==> config.mk <==
export PLATFORM = ihp-sg13g2
export DESIGN_NAME = pong_vga_top
export DESIGN_NICKNAME = d
export VERILOG_FILES = /design/src/rtl/pong_pkg.sv /design/src/rtl/vga_timing.sv /design/src/rtl/pong_vga_top.sv
export SDC_FILE = /design/constraint.sdc
export NUM_CORES = 1
export LEC_CHECK = 0
export BUFFER_PORTS_ARGS = -buffer_cell sg13g2_buf_4
export CORE_MARGIN = 24
export CORE_UTILIZATION = 40
export DETAILED_ROUTE_END_ITERATION = 12
export PLACE_DENSITY = 0.53
export SLEW_MARGIN = 20
export SYNTH_ARGS = -nofsm -noshare
export SYNTH_HDL_FRONTEND = slang
export SYNTH_HIERARCHICAL = 1
export SYNTH_SLANG_ARGS = --single-unit
==> constraint.sdc <==
create_clock -name clk -period 2.3 [get_ports clk]
set_input_delay 0.69 -clock clk [delete_from_list [all_inputs] [get_ports clk]]
set_output_delay 0.69 -clock clk [all_outputs]
set_load 0.005 [all_outputs]
==> src/rtl/pong_pkg.sv <==
// Shared constants, types and helpers for the VGA Pong design.
package pong_pkg;

  // Default 640x480@60 raster.
  localparam int unsigned VgaHVisible = 640;
  localparam int unsigned VgaHFp      = 16;
  localparam int unsigned VgaHSync    = 96;
  localparam int unsigned VgaHBp      = 48;
  localparam int unsigned VgaVVisible = 480;
  localparam int unsigned VgaVFp      = 10;
  localparam int unsigned VgaVSync    = 2;
  localparam int unsigned VgaVBp      = 33;

  localparam int unsigned BallSize  = 8;
  localparam int unsigned PadW      = 8;
  localparam int unsigned PadH      = 64;
  localparam int unsigned BallSpeed = 2;
  localparam int unsigned PadSpeed  = 2;

  localparam int unsigned CoordW = 10;
  localparam int unsigned RgbW   = 12;

  localparam logic [RgbW-1:0] ColBlank  = 12'h000;
  localparam logic [RgbW-1:0] ColBall   = 12'hFFF;
  localparam logic [RgbW-1:0] ColPaddle = 12'h0F0;

  typedef logic [CoordW-1:0]        coord_t;
  typedef logic signed [CoordW:0]   scoord_t;

  typedef enum logic [1:0] {PixBlank, PixBack, PixPaddle, PixBall} pix_kind_e;

  // True when p lies in [lo, lo+len); widened so lo+len cannot wrap.
  function automatic logic in_span(coord_t p, coord_t lo, int unsigned len);
    return ({1'b0, p} >= {1'b0, lo}) && ({1'b0, p} < ({1'b0, lo} + (CoordW + 1)'(len)));
  endfunction

endpackage

==> src/rtl/vga_timing.sv <==
// Raster counters, raw syncs, active-video flag and per-frame start strobe.
module vga_timing
  import pong_pkg::*;
#(
  parameter int unsigned HVisible = VgaHVisible,
  parameter int unsigned HFp      = VgaHFp,
  parameter int unsigned HSync    = VgaHSync,
  parameter int unsigned HBp      = VgaHBp,
  parameter int unsigned VVisible = VgaVVisible,
  parameter int unsigned VFp      = VgaVFp,
  parameter int unsigned VSync    = VgaVSync,
  parameter int unsigned VBp      = VgaVBp
) (
  input  logic              clk_i,
  input  logic              rst_ni,
  input  logic              pix_en_i,
  output logic [CoordW-1:0] h_count_o,
  output logic [CoordW-1:0] v_count_o,
  output logic              h_sync_o,
  output logic              v_sync_o,
  output logic              active_o,
  output logic              frame_start_o
);

  localparam coord_t HLast      = CoordW'(HVisible + HFp + HSync + HBp - 1);
  localparam coord_t VLast      = CoordW'(VVisible + VFp + VSync + VBp - 1);
  localparam coord_t HAct       = CoordW'(HVisible);
  localparam coord_t VAct       = CoordW'(VVisible);
  localparam coord_t HSyncStart = CoordW'(HVisible + HFp);
  localparam coord_t HSyncEnd   = CoordW'(HVisible + HFp + HSync);
  localparam coord_t VSyncStart = CoordW'(VVisible + VFp);
  localparam coord_t VSyncEnd   = CoordW'(VVisible + VFp + VSync);

  coord_t h_q, h_d, v_q, v_d;

  always_comb begin
    h_d = h_q;
    v_d = v_q;
    if (pix_en_i) begin
      if (h_q == HLast) begin
        h_d = '0;
        v_d = (v_q == VLast) ? '0 : v_q + CoordW'(1);
      end else begin
        h_d = h_q + CoordW'(1);
      end
    end
  end

  always_ff @(posedge clk_i or negedge rst_ni) begin
    if (!rst_ni) begin
      h_q <= '0;
      v_q <= '0;
    end else begin
      h_q <= h_d;
      v_q <= v_d;
    end
  end

  assign h_count_o     = h_q;
  assign v_count_o     = v_q;
  assign h_sync_o      = !((h_q >= HSyncStart) && (h_q < HSyncEnd));
  assign v_sync_o      = !((v_q >= VSyncStart) && (v_q < VSyncEnd));
  assign active_o      = (h_q < HAct) && (v_q < VAct);
  // Held for a whole pixel tick because the counters only move on pix_en.
  assign frame_start_o = (h_q == '0) && (v_q == VAct);

endmodule

==> src/rtl/pong_vga_top.sv <==
// VGA Pong top: 25 MHz pixel enable, per-frame ball/paddle update and registered renderer.
module pong_vga_top
  import pong_pkg::*;
#(
  parameter int unsigned HVisible = VgaHVisible,
  parameter int unsigned HFp      = VgaHFp,
  parameter int unsigned HSync    = VgaHSync,
  parameter int unsigned HBp      = VgaHBp,
  parameter int unsigned VVisible = VgaVVisible,
  parameter int unsigned VFp      = VgaVFp,
  parameter int unsigned VSync    = VgaVSync,
  parameter int unsigned VBp      = VgaVBp,
  parameter int unsigned PaddleH  = PadH
) (
  input  logic            clk,
  input  logic            reset_in,
  output logic            h_sync,
  output logic            v_sync,
  output logic [RgbW-1:0] rgb
);

  localparam coord_t  BallX0 = CoordW'(HVisible / 2);
  localparam coord_t  BallY0 = CoordW'(VVisible / 2);
  localparam coord_t  PadY0  = CoordW'(VVisible / 2);
  localparam coord_t  PadX   = '0;
  localparam scoord_t Zero   = '0;
  localparam scoord_t XMax   = scoord_t'(HVisible - BallSize);
  localparam scoord_t XMin   = scoord_t'(PadW);
  localparam scoord_t YMax   = scoord_t'(VVisible - BallSize);
  localparam scoord_t PadMax = scoord_t'(VVisible - PaddleH);
  localparam scoord_t PadOfs = scoord_t'(PaddleH / 2 - BallSize / 2);
  localparam scoord_t BSpd   = scoord_t'(BallSpeed);
  localparam scoord_t PSpd   = scoord_t'(PadSpeed);

  logic   clk_25;
  logic   pix_en;
  coord_t h_count, v_count;
  logic   h_sync_raw, v_sync_raw, active, frame_start;

  always_ff @(posedge clk or negedge reset_in) begin
    if (!reset_in) clk_25 <= 1'b0;
    else           clk_25 <= ~clk_25;
  end

  assign pix_en = clk_25;

  vga_timing #(
    .HVisible(HVisible),
    .HFp     (HFp),
    .HSync   (HSync),
    .HBp     (HBp),
    .VVisible(VVisible),
    .VFp     (VFp),
    .VSync   (VSync),
    .VBp     (VBp)
  ) u_timing (
    .clk_i        (clk),
    .rst_ni       (reset_in),
    .pix_en_i     (pix_en),
    .h_count_o    (h_count),
    .v_count_o    (v_count),
    .h_sync_o     (h_sync_raw),
    .v_sync_o     (v_sync_raw),
    .active_o     (active),
    .frame_start_o(frame_start)
  );

  coord_t  ball_x_q, ball_x_d, ball_y_q, ball_y_d, paddle_y_q, paddle_y_d;
  scoord_t dx_q, dx_d, dy_q, dy_d;
  scoord_t next_x, next_y, pad_tgt, pad_diff;

  always_comb begin
    ball_x_d   = ball_x_q;
    ball_y_d   = ball_y_q;
    paddle_y_d = paddle_y_q;
    dx_d       = dx_q;
    dy_d       = dy_q;
    next_x     = $signed({1'b0, ball_x_q}) + dx_q;
    next_y     = $signed({1'b0, ball_y_q}) + dy_q;
    // Paddle chases the ball centre using the pre-update ball position.
    pad_tgt    = $signed({1'b0, ball_y_q}) - PadOfs;
    if (pad_tgt < Zero)        pad_tgt = Zero;
    else if (pad_tgt > PadMax) pad_tgt = PadMax;
    pad_diff   = pad_tgt - $signed({1'b0, paddle_y_q});

    if (pix_en && frame_start) begin
      if (next_x >= XMax) begin
        ball_x_d = coord_t'(XMax);
        dx_d     = -BSpd;
      end else if (dx_q[CoordW] && (next_x <= XMin)) begin
        ball_x_d = coord_t'(XMin);
        dx_d     = BSpd;
      end else begin
        ball_x_d = next_x[CoordW-1:0];
      end

      if (next_y >= YMax) begin
        ball_y_d = coord_t'(YMax);
        dy_d     = -BSpd;
      end else if (next_y <= Zero) begin
        ball_y_d = '0;
        dy_d     = BSpd;
      end else begin
        ball_y_d = next_y[CoordW-1:0];
      end

      if (pad_diff > PSpd)       paddle_y_d = paddle_y_q + coord_t'(PadSpeed);
      else if (pad_diff < -PSpd) paddle_y_d = paddle_y_q - coord_t'(PadSpeed);
      else                       paddle_y_d = pad_tgt[CoordW-1:0];
    end
  end

  always_ff @(posedge clk or negedge reset_in) begin
    if (!reset_in) begin
      ball_x_q   <= BallX0;
      ball_y_q   <= BallY0;
      paddle_y_q <= PadY0;
      dx_q       <= BSpd;
      dy_q       <= BSpd;
    end else begin
      ball_x_q   <= ball_x_d;
      ball_y_q   <= ball_y_d;
      paddle_y_q <= paddle_y_d;
      dx_q       <= dx_d;
      dy_q       <= dy_d;
    end
  end

  pix_kind_e       pix_kind;
  logic [RgbW-1:0] rgb_d, rgb_q;
  logic            h_sync_q, v_sync_q;

  always_comb begin
    pix_kind = PixBlank;
    if (active) begin
      pix_kind = PixBack;
      if (in_span(h_count, ball_x_q, BallSize) && in_span(v_count, ball_y_q, BallSize)) begin
        pix_kind = PixBall;
      end else if (in_span(h_count, PadX, PadW) && in_span(v_count, paddle_y_q, PaddleH)) begin
        pix_kind = PixPaddle;
      end
    end
    case (pix_kind)
      PixBall:   rgb_d = ColBall;
      PixPaddle: rgb_d = ColPaddle;
      default:   rgb_d = ColBlank;
    endcase
  end

  // Syncs go through the same register stage as rgb to stay pixel-aligned.
  always_ff @(posedge clk or negedge reset_in) begin
    if (!reset_in) begin
      rgb_q    <= ColBlank;
      h_sync_q <= 1'b1;
      v_sync_q <= 1'b1;
    end else if (pix_en) begin
      rgb_q    <= rgb_d;
      h_sync_q <= h_sync_raw;
      v_sync_q <= v_sync_raw;
    end
  end

  assign rgb    = rgb_q;
  assign h_sync = h_sync_q;
  assign v_sync = v_sync_q;

endmodule

Yosys cells after proc, flatten, opt, wreduce, memory -nomap -nowiden:

Index checks and enable logic that the tools add are counted.

* register bits after elaboration: 87
* output and inout port bits: 14
* word-level logic and storage cells: 86

* add/sub/neg operators: 11
* order comparisons: 21
* equality and inequality tests: 5
* mux-type cells: 18
* bitwise logic cells: 1
* reductions and logical operators: 19

Operators with widths (number)
* $mux 10: 8
* $mux 11: 6
* $lt 10x11->1: 3
* $ge 10x10->1: 3
* $pmux 12 s2: 1
* $add 10x4->11 const B: 2
* $add 11x11->11: 2
* $add 10x1->10 const B: 2
* $eq 10x10->1 const B: 2
* $lt 10x10->1 const B: 2
* $lt 10x9->1 const B: 2
* $add 10x7->11 const B: 1
* $ge 11x10->1 const B: 1
* $ge 11x11->1 const B: 1
* $gt 11x10->1 const B: 1
* $gt 11x3->1 const B: 1
* $le 11x1->1 const B: 1
* $le 11x5->1 const B: 1
* $logic_and 1x1->1: 11
* $lt 11x1->1 const B: 1
* $lt 11x2->1 const B: 1
* $sub 10x5->11 const B: 1
* $sub 11x11->11: 1
* $add 10x2->10 const B: 1
* other kinds (12): 19

Longest topological paths before layout:

Gate-level depths: netlist of run 1.

* depth in word-level cells: 9
* gate-level depth with buffers: 17
* depth with buffers taken out: 13

Cells and area by module:

The synthesis of run 1 kept the hierarchy.

By module, submodules not included
* pong_vga_top: times used 1, cells an instance 707, area each 7886.3 um2
* vga_timing: times used 1, cells an instance 113, area each 1965.0 um2

Least setup slack after synthesis of run 1:

OpenSTA, ideal clock, no wires.

* path type: register to register
* start: register ball_y_q[7]
* end: register paddle_y_q[5]
* setup time: 0.139 ns
* arrival: 2.029 ns
* setup slack: 0.132 ns
* cell stages (with the launch flop): 18
* path buffers: 4
* path through: dfrbpq_1 > buf_8 > and2_1 > buf_4 > a22oi_1 > buf_8 > and2_2 > xnor2_1 > and3_1 > o21ai_1 > a221oi_1 > and2_1 > a221oi_1 > nor3_1 > o21ai_1 > buf_4 > mux2_1 > a221oi_1

* longest elaborated chain between the ends: 8
* elaborated cells on any way between the ends: 10

RTL lines
* from (decl): RTL line pong_vga_top.sv:68 `coord_t ball_x_q, ball_x_d, ball_y_q, ball_y_d, paddle_y_q, paddle_y_d;`
* from (signal assigned): RTL line pong_vga_top.sv:116 `ball_y_q <= BallY0;`
* from (signal assigned): RTL line pong_vga_top.sv:122 `ball_y_q <= ball_y_d;`
* $sub 10x5->11 (*): RTL line pong_vga_top.sv:81 `pad_tgt = $signed({1'b0, ball_y_q}) - PadOfs;`
* $gt 11x10->1: RTL line pong_vga_top.sv:83 `else if (pad_tgt > PadMax) pad_tgt = PadMax;`
* $mux 11: RTL line pong_vga_top.sv:83
* $mux 11 (*): RTL line pong_vga_top.sv:82 `if (pad_tgt < Zero) pad_tgt = Zero;`
* $sub 11x11->11: RTL line pong_vga_top.sv:84 `pad_diff = pad_tgt - $signed({1'b0, paddle_y_q});`
* $lt 11x2->1: RTL line pong_vga_top.sv:108 `else if (pad_diff < -PSpd) paddle_y_d = paddle_y_q - coord_t'(PadSpeed);`
* $mux 10: RTL line pong_vga_top.sv:108
* $mux 10 (*): RTL line pong_vga_top.sv:107 `if (pad_diff > PSpd) paddle_y_d = paddle_y_q + coord_t'(PadSpeed);`
* to (signal assigned): RTL line pong_vga_top.sv:117 `paddle_y_q <= PadY0;`
* to (signal assigned): RTL line pong_vga_top.sv:123 `paddle_y_q <= paddle_y_d;`
* to (decl): RTL line pong_vga_top.sv:68

Every way passes the cells marked *; elsewhere a longest branch is shown, timed or not.
A chain may end at the register's enable or synchronous reset.

Worst setup path in the final report of run 1:

* start: register ball_y_q[8]
* end: register paddle_y_q[2]

Same word-level chain as after synthesis.

==> impl_metrics.json, run 1 <==
{
  "outcome": "completed",
  "place_worst_setup_slack_ns": -0.0354,
  "max-vdd-ir-drop_uv": 6970,
  "starting_density": 0.416,
  "synth_comb_area_leader": "simple AND/OR/NAND/NOR gates",
  "register_area_sq_mm": 0.00265,
  "hold_path.startpoint": "rgb[10]",
  "ys_dominant_reg_cell": "dfrbpq_1",
  "io_buffer_count": 15,
  "setup_slack_ns": 0.0470,
  "fmax_mhz": 444,
  "synthesis_stage_register_bit_count": 54,
  "worstPathRequired_ns": 2.35,
  "cp-start-kind": "flip-flop",
  "drc_viols": 0,
  "num_antenna_cells": 0,
  "synthesis.area_per_instance_sq_um": 12.0,
  "cts_tree": "built",
  "max-slew-margin-rel": 0.853,
  "h-tree-depth": 3,
  "fanout_violations": 0,
  "grtUsageTotal": 0.0698,
  "vias_per_cell": 6.60,
  "finalWeightedCongestion": 0.455,
  "final_hold_viol_count": 0,
  "complex_gate_fraction_of_the_synthesized_area": 0.234,
  "totalWireLength_mm": 22.3,
  "critical-path-top-delay-family": "compound AO/OA/AOI/OAI gates",
  "placed_area_sq_mm": 0.0102,
  "first_pass_grt_wire_length_mm": 34.9,
  "timing.critical_path.from": "ball_y_q[8]",
  "tightestPinTransition_ns": 0.368,
  "clock-root-buffer": "buf_8",
  "grt_remaining_overflow": 0,
  "final_design_area_no_fill_sq_mm": 0.0107,
  "antenna_left": 0,
  "final.fill_count": 1503,
  "critPathArrivalTime_ns": 2.30,
  "grt_start_max_net_pins": 9,
  "number_of_pins_exceeding_their_max_slew_limit_in_the_final_report": 0,
  "cpMaxStageDelayCell": "dfrbpq_1",
  "final_nets": 913,
  "synthesized_nets": 822,
  "floorplan.io_pins": 16,
  "path_buf_inv": 5,
  "drt_pass1_iterations": 4,
  "mux_share_of_post_synthesis_cell_area": 0.0166,
  "setup_viol": 0,
  "dr_total_vias": 6013,
  "cell_area_after_synthesis_sq_mm": 0.00985,
  "postLayoutCoreUtil": 0.453,
  "timing.critical_path.cells": "nor2b_2 > buf_4 > a21oi_1 > a22oi_1 > buf_2 > o21ai_1 > o21ai_1 > a21oi_2 > or2_1 > o21ai_1 > buf_1 > nor3_1 > nor3_1 > o21ai_1 > buf_4 > buf_2 > o21ai_1 > a221oi_1",
  "critical_path.max_fanout": 8,
  "static-leakage-power_nw": 845,
  "timing.rr.start": "ball_y_q[8]",
  "power_density_mw_per_mm2": 171,
  "post_route_cells_drive_above_1_share": 0.0757,
  "cts.reportedPaths.clkPinSlew_ns": 0.04,
  "multi_input_area_sq_mm": 0.00627,
  "dp_hpwl_mm": 17.4,
  "taps": 0,
  "worstHoldPathType": "reg -> reg",
  "post_synth_inst_count": 820,
  "drv_cap": 0,
  "clockBufferDepth": 2,
  "die_height_um": 205,
  "grt_antenna_before_repair": 0,
  "fp-row-count": 40,
  "critical_path.most_common_cell": "o21ai_1",
  "synth_xor_xnor_area_share": 0.0560,
  "cpPeakStageDelay_ns": 0.22,
  "yosysUniqueCellTypes": 34,
  "insertion_delay_ns": 0.18,
  "floorplan.die_area_sq_mm": 0.0420,
  "via_count_of_the_first_global_routing_pass": 5628,
  "final.period_utilization": 0.980,
  "dr.first_iter.drc_count": 394,
  "timing.clock.skew_ns": 0.00675,
  "power_mw": 1.83,
  "finish.cell_count_without_fillers": 911,
  "area_growth_syn_to_layout_pct": 8.80,
  "synth-simple-area-share": 0.326,
  "numCtsBuffers": 9,
  "synth_warnings": 4,
  "critical_path_capture_point_type": "flip-flop",
  "synth_seq_area_share": 0.269,
  "final_critical_period_ns": 2.25,
  "routed_wire_length_per_instance_um": 24.5,
  "placeableCoreArea_sq_mm": 0.0237,
  "setup.worst_path.class": "reg -> reg",
  "floorplan.die.width_um": 205,
  "rsz0062_at_grt": "yes",
  "numPlacedInstances": 874,
  "clock_sink_count": 54
}
==> cells in the mapped netlist, types with 14 or more instances <==
cell type	count	area [sq um]
nand2b_1	21	191
dfrbpq_1	54	2650
and2_1	30	272
a21o_1	20	254
nand2_1	81	588
nand3_1	37	336
nor2b_1	22	200
nor3_1	28	254
nor2_1	79	573
nor4_1	14	152
a22oi_1	26	282
xnor2_1	29	421
a21oi_1	67	608
a221oi_1	23	334
buf_1	54	392
inv_1	52	283
o21ai_1	88	798
or2_1	15	136
==> routing by layer <==
layer / track usage / vias to the layer above / wire length (um)
Metal1: - / 3062 / -
Metal5: 0 / - / 3
Metal4: 0.000105 / 2 / 1120
Metal3: 0.107 / 200 / 9360
Metal2: 0.180 / 2749 / 11800
==> power by group <==
| part | switching, mW | internal [mW] | total (mW) |
|---|---|---|---|
| clock | 0.261 | 0.292 | 0.554 |
| combinational | 0.0139 | 0.00380 | 0.0178 |
| sequential | 0 | 1.26 | 1.26 |
| total | 0.275 | 1.56 | 1.83 |
==> cell usage in the layout, fill, tap and decap left out, types with 9 or more instances in the layout <==
cell type	instances
nand3_1	37
a21oi_1	66
mux2_1	9
nor4_1	14
buf_8	9
buf_2	20
buf_1	116
nor2b_1	20
a21o_1	19
nand2b_1	21
o21ai_1	88
or2_1	15
nor2_1	76
inv_1	53
and2_1	28
nand2_1	81
xor2_1	9
dfrbpq_1	51
a221oi_1	23
xnor2_1	29
nand4_1	13
nor3_1	27
a22oi_1	26
buf_4	18
==> worst min-delay path, cell delays in order, from the launching register on <==
cell and delay, ns:
dfrbpq_1 0.17, nand2_1 0.04, o21ai_1 0.05
==> cells by family (layout without fill, tap and decap cells) <==
group,count (synthesis),after routing
DFF,54,54
muxes,9,9
and+or+nand+nor,366,366
buffers and inverters,127,218
xor gates and xnor gates,38,38
AOI/OAI and AO/OA,226,226
==> timing repair <==
action / 4_1_cts / 5_1_grt
setup buffers: 2 / 24
endpoints found under the setup margin: 6 / 10
hold endpoints to repair: 0 / 0
pin swaps: 1 / 28
resized for setup: 1 / 30
hold buffers: 0 / 0
==> per-stage QoR <==
step                      hold slack (ns)  TNS [ns]
final                               0.296         0
after global routing                0.318    -0.909
after CTS                           0.297         0
after detailed placement            0.287    -0.107
after global placement              0.282         0
after floorplan                     0.272         0
==> path summary, 6_finish.rpt <==
| path | cells after the start | to | slack [ns] |
|---|---|---|---|
| max reg2reg | 18 | paddle_y_q[2] | 0.05 |
| max | 18 | paddle_y_q[2] | 0.05 |
| min in group asynchronous | 1 | v_sync | 0.71 |
| min | 2 | rgb[10] | 0.30 |
| max in group asynchronous | 3 | paddle_y_q[0] | 1.07 |
| min reg2reg | 2 | rgb[10] | 0.30 |
==> state kept, by name, indices dropped and copies added (netlist names) <==
signal,count
ball_x_q,9
v_sync,1
u_timing/v_count_o,10
ball_y_q,8
h_sync,1
dy_q,1
dx_q,1
paddle_y_q,10
clk_25,1
rgb,2
u_timing/h_count_o,10
==> cell type report <==
type                       count  area share
clock buffer                   9      0.0198
sequential                    54       0.247
clock inverter                 2     0.00102
multi-input combinational    639       0.585
inverter                      53      0.0273
timing repair buffer         154       0.120
Note: power is estimated with default switching activity, not from simulation.
==> run 2, diff against run 1 <==
PLACE_DENSITY = 0.51   (was 0.53)
SLEW_MARGIN = unset   (was 20)
clock period = 2.8 ns   (was 2.3 ns; I/O delays follow)
==> impl_metrics.json, run 2 (synthesis gave the netlist of run 1 again) <==
{
  "final_nets": 857,
  "clockBufferDepth": 2,
  "whs_ns": 0.293,
  "power_density_mw_per_mm2": 146,
  "numCtsBuffers": 9,
  "via_count_of_the_first_global_routing_pass": 5467,
  "totalWireLength_mm": 21.6,
  "dr_total_vias": 5774,
  "fp-row-count": 40,
  "cts_tree": "built",
  "hold-path-cell-count": 2,
  "dr.first_iter.drc_count": 358,
  "max-slew-margin-rel": 0.799,
  "dp_hpwl_mm": 17.1,
  "cp-start-kind": "flip-flop",
  "antenna_left": 0,
  "postLayoutCoreUtil": 0.432,
  "critical_path.max_fanout": 8,
  "starting_density": 0.416,
  "static-leakage-power_nw": 868,
  "clock_sink_count": 54,
  "fmax_mhz": 387,
  "num_antenna_cells": 0,
  "critPathArrivalTime_ns": 2.63,
  "fin_setup_tns_ns": 0,
  "vias_per_cell": 6.75,
  "grt_start_max_net_pins": 9,
  "taps": 0,
  "length_of_routed_metal4_wiring_um": 842,
  "insertion_delay_ns": 0.19,
  "die_height_um": 205,
  "grt_antenna_before_repair": 0,
  "routed_wire_length_per_instance_um": 25.2,
  "final.period_utilization": 0.922,
  "grtUsageTotal": 0.0683,
  "outcome": "completed",
  "final_design_area_no_fill_sq_mm": 0.0102,
  "post_route_cells_drive_above_1_share": 0.0433,
  "tightestPinTransition_ns": 0.504,
  "drv_cap": 0,
  "io_buffer_count": 15,
  "hold_path.startpoint": "rgb[10]",
  "cts.reportedPaths.clkPinSlew_ns": 0.03,
  "reg2regPathDepth": 17,
  "cts-resized-gates": 0,
  "placeableCoreArea_sq_mm": 0.0237,
  "critical_path_capture_point_type": "flip-flop",
  "layout.cells.most_common": "o21ai_1",
  "setup_viol": 0,
  "fanout_violations": 0,
  "drc_viols": 0,
  "worstHoldPathType": "reg -> reg",
  "timing.rr.start": "ball_y_q[2]",
  "dr_wl_metal3_mm": 9.04,
  "floorplan.io_pins": 16,
  "worstPathRequired_ns": 2.85,
  "finalWeightedCongestion": 0.458,
  "drt_pass1_iterations": 4,
  "h-tree-depth": 3,
  "max-vdd-ir-drop_uv": 3890,
  "first_pass_grt_wire_length_mm": 34.2,
  "placed_area_sq_mm": 0.00992,
  "final_hold_viol_count": 0,
  "timing.critical_path.from": "ball_y_q[2]",
  "final_critical_period_ns": 2.58,
  "area_growth_syn_to_layout_pct": 3.79,
  "metal2_length_mm": 11.7,
  "number_of_pins_exceeding_their_max_slew_limit_in_the_final_report": 0,
  "grt_remaining_overflow": 0,
  "top_library_cells_by_usage_in_the_layout_fill_and_taps_aside": "88 x o21ai_1, 81 x nand2_1, 79 x nor2_1",
  "setup.worst_path.class": "reg -> reg",
  "clock-root-buffer": "buf_8",
  "rsz0062_at_grt": "no",
  "timing.clock.skew_ns": 0.00360,
  "floorplan.die_area_sq_mm": 0.0420,
  "floorplan.die.width_um": 205
}
==> run 2: changes by cell type in the layout (fill, tap and decap cells not counted), moves of 3 or more <==
cell	previous run	this run
buf_1	116	78
nor2_2	3	0
buf_2	20	4
nor2_1	76	79
dfrbpq_2	3	0
dfrbpq_1	51	54
==> run 2: per-layer routing <==
layer   global-route usage  up-vias  share of wire
Metal1                   -     2947              -
Metal2               0.179     2649           0.54
Metal3               0.102      178           0.42
Metal4            0.000210        0          0.039
Metal5                   0        -              0
==> run 2: final cells by class <==
type | count | area (sq um)
fillers | 1547 | 13400
multi-input cells | 639 | 6230
flip-flops and latches | 54 | 2650
repair buffers | 98 | 835
inverters | 53 | 290
clock buffers | 9 | 212
clock inverters | 2 | 10.9
==> run 2: power breakdown <==
part | total, mW | switching [mW] | internal [mW]
logic | 0.0139 | 0.0112 | 0.00257
clock network | 0.442 | 0.203 | 0.239
registers | 1.04 | 0 | 1.04
==> run 2: per-stage QoR <==
step,power (mW),setup WS (ns),cells
floorplan,1.05,0.632,820
global placement,1.06,0.182,834
detailed placement,1.06,0.119,834
CTS,1.50,0.102,845
global route,1.53,0.00330,855
finish,1.49,0.217,855
==> run 2: timing repair <==
item | CTS | global route
setup endpoints to repair | 0 | 8
setup buffers | 0 | 10
hold buffers | 0 | 0
==> run 2: worst paths after layout <==
kind	end	slack (ns)
worst max-delay path	paddle_y_q[2]	0.22
worst min-delay path	rgb[10]	0.29
worst max register to register	paddle_y_q[2]	0.22
worst min register to register	rgb[10]	0.29
max in group asynchronous	h_sync	1.31
min in group asynchronous	u_timing/h_count_o[0]	0.87
==> run 2: critical path: stages (launching register included) <==
cell,delay (ns)
dfrbpq_1,0.23
buf_1,0.17
buf_1,0.17
and2_1,0.13
a21oi_1,0.07
a221oi_1,0.16
or2_1,0.11
a21o_1,0.18
a21oi_2,0.12
nor2_1,0.17
xnor2_1,0.15
a221oi_1,0.17
nor3_1,0.08
o21ai_1,0.05
buf_4,0.15
buf_1,0.11
o21ai_1,0.07
a221oi_1,0.15
